===== config.mk =====
export PLATFORM = asap7
export DESIGN_NAME = mem_port_ctrl
export DESIGN_NICKNAME = d
export VERILOG_FILES = /design/src/rtl/mem_port_ctrl.sv
export SDC_FILE = /design/constraint.sdc
export NUM_CORES = 1
export LEC_CHECK = 0
export BUFFER_PORTS_ARGS = -buffer_cell BUFx4_ASAP7_75t_R
export CAP_MARGIN = 20
export CORE_MARGIN = 1.2
export CORE_UTILIZATION = 54
export CORNER = TC
export CTS_CLUSTER_SIZE = 16
export DETAILED_ROUTE_END_ITERATION = 16
export GPL_ROUTABILITY_DRIVEN = 0
export PLACE_DENSITY = 0.95
export SLEW_MARGIN = 20
export SYNTH_ARGS = -nofsm -noshare
export SYNTH_HDL_FRONTEND = slang
export SYNTH_SLANG_ARGS = --single-unit

===== constraint.sdc =====
# times in ps, capacitances in fF
create_clock -name clk -period 615 [get_ports clk]
set_clock_uncertainty 5 [all_clocks]
set_input_delay 123 -clock clk [delete_from_list [all_inputs] [get_ports clk]]
set_output_delay 123 -clock clk [all_outputs]
set_load 1 [all_outputs]

===== src/rtl/mem_port_ctrl.sv =====
// MAR/MDR owner and req/ack memory port sequencer for the datapath bus.
// Word-addressed memory with a bounded wait and a sticky timeout flag.
module mem_port_ctrl #(
  parameter int ADDR_W  = 9,
  parameter int TIMEOUT = 15
) (
  input  logic              clk,
  input  logic              clr_n,
  input  logic [31:0]       BusMuxOut,
  input  logic              MARin,
  input  logic              MDRin,
  input  logic              Read,
  input  logic              Write,
  input  logic [31:0]       mem_rdata,
  input  logic              mem_ack,
  output logic [31:0]       BusMuxIn_MAR,
  output logic [31:0]       BusMuxIn_MDR,
  output logic [ADDR_W-1:0] mem_addr,
  output logic [31:0]       mem_wdata,
  output logic              mem_rd,
  output logic              mem_wr,
  output logic              busy,
  output logic              done,
  output logic              timeout_err
);

  localparam int CW = (TIMEOUT > 1) ? $clog2(TIMEOUT) : 1;
  localparam logic [CW-1:0] CNT_MAX = CW'(TIMEOUT - 1);

  typedef enum logic [1:0] {
    S_IDLE,
    S_READ,
    S_WRITE,
    S_DONE
  } state_e;

  state_e        state_q, state_d;
  logic [31:0]   mar_q, mar_d;
  logic [31:0]   mdr_q, mdr_d;
  logic [CW-1:0] cnt_q, cnt_d;
  logic          err_q, err_d;

  logic rd_start;
  logic wr_start;

  // Read start wins over a simultaneous write request.
  assign rd_start = MDRin & Read;
  assign wr_start = Write & ~rd_start;

  always_ff @(posedge clk or negedge clr_n) begin
    if (!clr_n) begin
      state_q <= S_IDLE;
      mar_q   <= '0;
      mdr_q   <= '0;
      cnt_q   <= '0;
      err_q   <= 1'b0;
    end else begin
      state_q <= state_d;
      mar_q   <= mar_d;
      mdr_q   <= mdr_d;
      cnt_q   <= cnt_d;
      err_q   <= err_d;
    end
  end

  always_comb begin
    state_d = state_q;
    mar_d   = mar_q;
    mdr_d   = mdr_q;
    cnt_d   = cnt_q;
    err_d   = err_q;
    unique case (state_q)
      S_IDLE: begin
        if (MARin) mar_d = BusMuxOut;
        if (MDRin && !Read) mdr_d = BusMuxOut;
        if (rd_start) begin
          state_d = S_READ;
          cnt_d   = '0;
          err_d   = 1'b0;
        end else if (wr_start) begin
          state_d = S_WRITE;
          cnt_d   = '0;
          err_d   = 1'b0;
        end
      end
      S_READ, S_WRITE: begin
        // Ack on the final counted edge still completes normally.
        if (mem_ack) begin
          if (state_q == S_READ) mdr_d = mem_rdata;
          state_d = S_DONE;
        end else if (cnt_q == CNT_MAX) begin
          state_d = S_DONE;
          err_d   = 1'b1;
        end else begin
          cnt_d = cnt_q + 1'b1;
        end
      end
      S_DONE: begin
        state_d = S_IDLE;
      end
      default: begin
        state_d = S_IDLE;
      end
    endcase
  end

  assign BusMuxIn_MAR = mar_q;
  assign BusMuxIn_MDR = mdr_q;
  assign mem_addr     = mar_q[ADDR_W-1:0];
  assign mem_wdata    = mdr_q;
  assign mem_rd       = (state_q == S_READ);
  assign mem_wr       = (state_q == S_WRITE);
  assign busy         = mem_rd | mem_wr;
  assign done         = (state_q == S_DONE);
  assign timeout_err  = err_q;

endmodule


Word level (Yosys, flattened, before mapping)
Index checks and enable logic that the tools add are counted.
{"block": "totals", "register_bits": 71, "inputBits": 71, "out_inout_bits": 110, "word_cells": 51}
{"block": "classes", "n_addsub": 1, "n_eq_ne": 12, "n_mux": 19, "bitwise": 4, "n_reduce_logical": 10}
{"op": "32-bit two-way mux", "n": 3}
{"op": "32-bit one-hot mux with 2 select lines", "n": 1}
{"op": "4-bit two-way mux", "n": 4}
{"op": "2-bit inequality test (second input constant)", "n": 6}
{"op": "4-bit AND reduction", "n": 3}
{"op": "2-bit two-way mux", "n": 4}
{"op": "4-bit one-hot mux with 2 select lines", "n": 1}
{"op": "3-bit inequality test (second input constant)", "n": 2}
{"op": "2-bit one-hot mux with 3 select lines", "n": 1}
{"op": "4-bit by 1-bit adder with 4-bit output (second input constant)", "n": 1}
{"op": "2-bit equality test (second input constant)", "n": 2}
{"op": "4-bit equality test (second input constant)", "n": 1}
{"op": "1-bit two-way mux", "n": 4}
{"op": "2-bit AND reduction", "n": 2}
{"op": "1-bit bitwise AND", "n": 2}
{"op": "2-bit by 1-bit equality test with 1-bit output (second input constant)", "n": 1}
{"op": "2-bit zero test", "n": 1}
{"op": "1-bit one-hot mux with 2 select lines", "n": 1}
{"op": "2-bit nonzero test", "n": 1}
{"op": "2-bit OR reduction", "n": 1}
{"op": "1-bit logical AND", "n": 1}
{"op": "1-bit zero test", "n": 1}
{"op": "1-bit NOT", "n": 1}
{"op": "1-bit OR", "n": 1}

Depth between registers and ports, before layout
Gate-level depths: netlist of run 1.
{"block": "logic_depth", "word_depth": 6, "mapped_depth": 7, "ltp_nobuf": 5}

Worst setup path after synthesis of run 1
Ideal clock, no wire load.
{"block": "synth_path", "kind": "reg-to-output", "start": "reg state_q[0]", "end": "out busy", "arrival_ps": 175.0, "required_ps": 487.0, "slack_ps": 312.0, "path_stages_with_launch": 5, "path_buffers": 2, "cell_sequence": "DFFASRHQNx1 BUFx6f XNOR2x2 INVx3 BUFx4f"}
{"block": "synth_via", "elab_chain_len": 2, "word_cells_on_any_way": 3, "classes_between": "2 x eq/ne; 1 x bitwise"}
{"item": "from (decl)", "line": "37", "text": "state_e state_q, state_d;"}
{"item": "from (signal assigned)", "line": "58", "text": "state_q <= state_d;"}
{"item": "2-bit by 1-bit equality test with 1-bit output or 2-bit equality test (tied branches)", "line": "111, 112"}
{"item": "1-bit OR *", "line": "113", "text": "assign busy = mem_rd | mem_wr;"}
{"item": "to (decl)", "line": "22", "text": "output logic busy,"}
Every way passes the cells marked *; elsewhere a longest branch is shown, timed or not.

Worst setup path after layout of run 1
Same ends and word-level chain as after synthesis.

==> results of run 1 <==
==> layer usage <==
metal	share of wire [%]	track usage [%]	wire length (um)	up-vias
M7	0	0	0	-
M6	0	0	0	0
M5	6.6	4.63	93	0
M4	14	4.23	192	96
M3	47	20.2	655	425
M2	33	23.1	462	2361
M1	-	-	-	1665
==> worst max-delay path, stage by stage (launching register included) <==
cell	delay, ps
DFFASRHQNx1	99
XNOR2x2	51
INVx3	56
BUFx4	55
==> Yosys cell counts <==
master | n | area, um2
DFFASRHQNx1 | 71 | 26.9
INVx1 | 71 | 3.11
NAND2x1 | 68 | 5.95
BUFx2 | 59 | 4.30
AO21x1 | 36 | 3.15
NOR2x1 | 36 | 3.15
AND4x1 | 34 | 3.47
AOI21x1 | 32 | 3.73
AND2x2 | 4 | 0.350
BUFx4f | 3 | 0.350
AO21x2 | 2 | 0.204
AO32x1 | 2 | 0.233
AOI221x1 | 2 | 0.408
BUFx3 | 2 | 0.175
OR3x1 | 2 | 0.175
AND3x1 | 1 | 0.0875
AOI22x1 | 1 | 0.146
BUFx12f | 1 | 0.262
BUFx6f | 1 | 0.146
INVx3 | 1 | 0.0729
OA211x2 | 1 | 0.117
OAI21x1 | 1 | 0.117
OAI22x1 | 1 | 0.146
OR2x2 | 1 | 0.0875
OR5x1 | 1 | 0.117
TIEHIx1 | 1 | 0.0437
XNOR2x2 | 1 | 0.160
==> per-stage QoR <==
stage,hold slack (ps),power [mW],std cells,worst slack (ps),util (%)
after floorplan,49.8,0.677,506,312,-
after global placement,51.5,0.839,700,231,74.6
after detailed placement,52.0,0.852,700,227,74.6
after CTS,50.1,0.929,715,152,76.0
after global routing,52.0,0.962,715,140,76.0
final,49.4,0.926,715,161,76.0
==> power by group <==
part | total, mW | switching [mW] | internal [mW]
combinational | 0.554 | 0.271 | 0.283
sequential | 0.292 | 0.0567 | 0.236
clock | 0.0793 | 0.0438 | 0.0356
total | 0.926 | 0.371 | 0.554
==> sequential cells by signal (all words and copies together), names as in the netlist <==
signal	count
BusMuxIn_MAR	32
state_q	2
cnt_q	4
BusMuxIn_MDR	32
timeout_err	1
==> cell type report <==
cell class	count	area [um2]	area share [%]
clock buffers	15	1.40	1.81
inverters	72	3.18	4.10
multi-input cells	226	21.8	28.1
flip-flops and latches	71	26.9	34.8
well taps	74	2.16	2.79
tie cells	71	3.11	4.01
repair buffers	186	18.9	24.4
==> kinds of logic (layout without fill, tap and decap cells) <==
family / count (synthesis) / after routing / synth area share (%)
xor gates and xnor gates: 1 / 1 / 0.281
AOI/OAI and AO/OA: 78 / 78 / 14.4
DFF: 71 / 71 / 47.1
buffers and inverters: 138 / 273 / 14.7
other: 1 / 71 / 0.0765
and+or+nand+nor: 147 / 147 / 23.4
==> path summary, 6_finish.rpt <==
| path | to | slack [ps] | from | cells past startpoint |
|---|---|---|---|---|
| setup / recovery | busy | 161 | state_q[0]$_DFFE_PN0P_ | 3 |
| hold / removal | timeout_err$_DFFE_PN0P_ | 49 | timeout_err$_DFFE_PN0P_ | 1 |
| setup reg to reg | BusMuxIn_MDR[17]$_DFFE_PN0P_ | 290 | state_q[0]$_DFFE_PN0P_ | 5 |
| hold reg to reg | timeout_err$_DFFE_PN0P_ | 49 | timeout_err$_DFFE_PN0P_ | 1 |
| max in group asynchronous | BusMuxIn_MDR[17]$_DFFE_PN0P_ | 468 | clr_n | 1 |
| min in group asynchronous | state_q[0]$_DFFE_PN0P_ | 70 | clr_n | 1 |
==> impl_metrics.toml, run 1 <==
[detailed_routing]
final_antenna_net_count = 0
drt_iter0_drc = 87
wire_per_inst_um = 1.96
wl_mm = 1.40
vias = 4547
first_pass_iters = 3
via_per_inst = 6.36
drcViolationCount = 0

[final_layout]
antennaDiodeCount = 0
fill_cells = 549
final_common_cell = "BUFx4"
layout-drive-gt1-share_pct = 32.9
fin_area_um2 = 77.4
flow.area_growth_from_synthesis_pct = 35.5
fin_nets = 708
mostFrequentLayoutCells = "180 x BUFx4, 71 x DFFASRHQNx1, 71 x TIEHIx1, 71 x INVx1, 68 x NAND2x1"

[run_status]
outcome = "finished, final reports clean"

[job]
cap_violations = 0

[logic_synthesis]
synth-seq-cells = 71
syn_inst = 436
syn_avg_cell_area_um2 = 0.131
syn-cell-area_um2 = 57.2
ys_seq_area_share_pct = 47.1
yosys_warnings = 1
synth_cell_types = 27

[global_routing]
grt_pass1_wl_mm = 2.22
grt.total_usage_pct = 10.6
grt-ovfl-total = 0
first_global_vias = 4442
grt_max_degree = 72

[cts]
cts_tree = "done"
clockRootBuffer = "BUFx2"
postCtsResizedCells = 0
cts_sinks = 71
numCtsBuffers = 9
clock_path_buffers = 2
insertion_delay_ps = 62
path_clk_slew_ps = 34
cts_setup_buffers = 0
cts.htree.levels = 3
hold_buffers = 0

[setup_path]
critPathCaptureType = "primary output"
critical_path_class = "reg2out"
critPathMaxFanout = 42
arrival_ps = 326
cp-start-kind = "flip-flop"
cp.required_ps = 487

[power_and_ir_drop]
ir_drop_mv = 5.86
power_density_nw_per_um2 = 12000
leakage_nw = 55.2

[timing]
max-slew-margin-rel_pct = 35.6
finalCritPeriodShare_pct = 73.9
max_freq_mhz = 2200
worst_slew_pin_slew_ps = 206
rsz0062_at_grt = "false"
min_period_ps = 454
setup_viol = 0
setup_tns_ps = 0
hold_viol = 0
slew_violations = 0

[placement]
hpwl_mm = 1.09
placed_area_um2 = 76.0
portBuffers = 180

[die]
dieHeight_um = 12.7
rows = 37
initial_utilization_pct = 56.1
ios = 181
die_area_um2 = 161
core_area_um2 = 102
die_x_um = 12.7

[hold_path]
hp-class = "reg2reg"
No activity file was read; power rests on OpenSTA's default activity.
==> run 2, diff against run 1 <==
--- a/config.mk
+++ b/config.mk
@@ -8,12 +8,12 @@
 export BUFFER_PORTS_ARGS = -buffer_cell BUFx4_ASAP7_75t_R
 export CAP_MARGIN = 20
 export CORE_MARGIN = 1.2
-export CORE_UTILIZATION = 54
+export CORE_UTILIZATION = 50
 export CORNER = TC
 export CTS_CLUSTER_SIZE = 16
 export DETAILED_ROUTE_END_ITERATION = 16
 export GPL_ROUTABILITY_DRIVEN = 0
-export PLACE_DENSITY = 0.95
+export PLACE_DENSITY = 0.9
 export SLEW_MARGIN = 20
 export SYNTH_ARGS = -nofsm -noshare
 export SYNTH_HDL_FRONTEND = slang
==> constraint.sdc (replaced) <==
# times in ps, capacitances in fF
create_clock -name clk -period 450 [get_ports clk]
set_clock_uncertainty 5 [all_clocks]
set_input_delay 90 -clock clk [delete_from_list [all_inputs] [get_ports clk]]
set_output_delay 90 -clock clk [all_outputs]
set_load 1 [all_outputs]
==> run 2 against run 1 <==
Effect of this change: wire length decreased by 3.1%; setup slack lost 94 ps; utilization shrank 5.9 points; clock-buffer cell count rose by 1; die area up 6.5%; total power increased by 41%; largest power group unchanged; design area increased by 1.3%; sequential share of layout area shrank 0.45 points; hold slack gained 0.14 ps; clock power is 93% higher; sequential cell count unchanged; via count shrank 0.97%.
==> impl_metrics.toml, run 2 (synthesized netlist as in run 1, its figures left out) <==
[cts]
cts_sinks = 71
clock_path_buffers = 2
cts.htree.levels = 3
cts_setup_buffers = 0
numCtsBuffers = 9
clockRootBuffer = "BUFx4"
hold_buffers = 0
cts_tree = "done"
path_clk_slew_ps = 22
postCtsResizedCells = 0
insertion_delay_ps = 61

[setup_path]
crit_family = "flip-flops"
critical_path_class = "reg2out"
critPathMaxFanout = 20
cp.required_ps = 355
cp_cell_sequence = "XNOR2x2, INVx3, BUFx4"
critPathBufInv = 2
cpPeakStageDelay_ps = 95
arrival_ps = 288
cp-start-kind = "flip-flop"
critPathCaptureType = "primary output"
slowest_stage = "DFFASRHQNx1"

[power_and_ir_drop]
p_sw_share_pct = 38.9
p_seq_share_pct = 30.7
leakage_nw = 56.8
power_density_nw_per_um2 = 16700
ir_drop_mv = 7.93
clockPowerShare_pct = 11.7
switchingPower_mw = 0.509
p_comb_share_pct = 57.6
intPower_mw = 0.800

[global_routing]
first_global_vias = 4452
grt.total_usage_pct = 9.81
grt_pass1_wl_mm = 2.16
grt_max_degree = 72
grt-ovfl-total = 0

[final_layout]
multi_input_area_um2 = 21.8
ff_latch_area_um2 = 26.9
fin_nets = 709
flow.area_growth_from_synthesis_pct = 37.3
antennaDiodeCount = 0
layout-drive-gt1-share_pct = 33.1
final_cells = 721
mostFrequentLayoutCells = "189 x BUFx4, 71 x DFFASRHQNx1, 71 x TIEHIx1, 71 x INVx1, 68 x NAND2x1"
fill_cells = 554
fin_area_um2 = 78.5
final_common_cell = "BUFx4"

[timing]
setup_tns_ps = 0
hold_viol = 0
holdWs_ps = 49.6
rsz0062_at_grt = "false"
slew_violations = 0
setup_viol = 0
finalCritPeriodShare_pct = 85.2
worst_slew_pin_slew_ps = 181
min_period_ps = 383
max-slew-margin-rel_pct = 43.5
max_freq_mhz = 2610
postLayoutSetupSlackWorst_ps = 66.7

[placement]
hpwl_mm = 1.07
placed_area_um2 = 76.3
pre_cts_ws_ps = 110
portBuffers = 180
dp_cells = 705

[detailed_routing]
via_per_inst = 6.25
dr_wl_m3_um = 631
routedLengthm2_um = 437
drcViolationCount = 0
wire_per_inst_um = 1.89
final_antenna_net_count = 0
wl_mm = 1.36
vias = 4503
top_layer_used = "M5"
first_pass_iters = 3
wl_m4_um = 194
drt_iter0_drc = 99

[die]
dieHeight_um = 13.1
ios = 181
core_area_um2 = 112
die_x_um = 13.1
die_area_um2 = 171
rows = 39
initial_utilization_pct = 51.0

[job]
cap_violations = 0

[run_status]
outcome = "finished, final reports clean"

[hold_path]
hp-class = "in2async"
## run 2: changes by cell type in the layout (fill, tap and decap cells not counted)
cell,delta
BUFx4,+9
BUFx8,-1
BUFx2,-11
BUFx10,+4
BUFx6f,+1
## run 2: area by class of cell
class                   instances  share of cell area, %
flip-flops and latches         71                   34.3
tie cells                      71                   3.96
repair buffers                187                   24.3
clock buffers                  16                   2.75
inverters                      72                   4.05
well taps                      78                   2.90
multi-input cells             226                   27.8
## run 2: worst reg2reg max path, delay by kind of cell (launching register included)
kind            cells  stage delay, ps
flops               1              95
compound gates      3             100
buf+inv             2              92
xor+xnor            1              52
## run 2: routing by layer
metal / vias up / global-route usage, %
M7: - / 0
M6: 0 / 0
M5: 0 / 4.33
M4: 106 / 4.51
M3: 372 / 19.2
M2: 2357 / 20.5
M1: 1668 / -
## run 2: stage by stage
stage	power [mW]	util (%)
2_1_floorplan	0.926	-
3_3_place_gp	1.15	68.1
3_5_place_dp	1.16	68.1
4_1_cts	1.32	70.1
5_1_grt	1.36	70.1
6_report	1.31	70.1
## run 2: power groups by stage
stage / clock network [mW] / logic, mW / registers, mW
final: 0.153 / 0.755 / 0.402
after global routing: 0.160 / 0.794 / 0.408
after CTS: 0.154 / 0.760 / 0.402
after detailed placement: 0 / 0.757 / 0.406
after global placement: 0 / 0.743 / 0.405
after floorplan: 0 / 0.536 / 0.389
## run 2: final timing paths
check                                   startpoint                            to  slack (ps)  depth (start not counted)
setup / recovery            state_q[0]$_DFFE_PN0P_                          busy          67                          3
max in group asynchronous                    clr_n  BusMuxIn_MAR[21]$_DFFE_PN0P_         341                          1
hold reg to reg            timeout_err$_DFFE_PN0P_       timeout_err$_DFFE_PN0P_          50                          1
setup reg to reg            state_q[0]$_DFFE_PN0P_          cnt_q[2]$_DFFE_PN0P_         101                          6
min in group clk                      BusMuxOut[2]   BusMuxIn_MAR[2]$_DFFE_PN0P_          50                          2
hold / removal                               clr_n          cnt_q[0]$_DFFE_PN0P_          50                          1
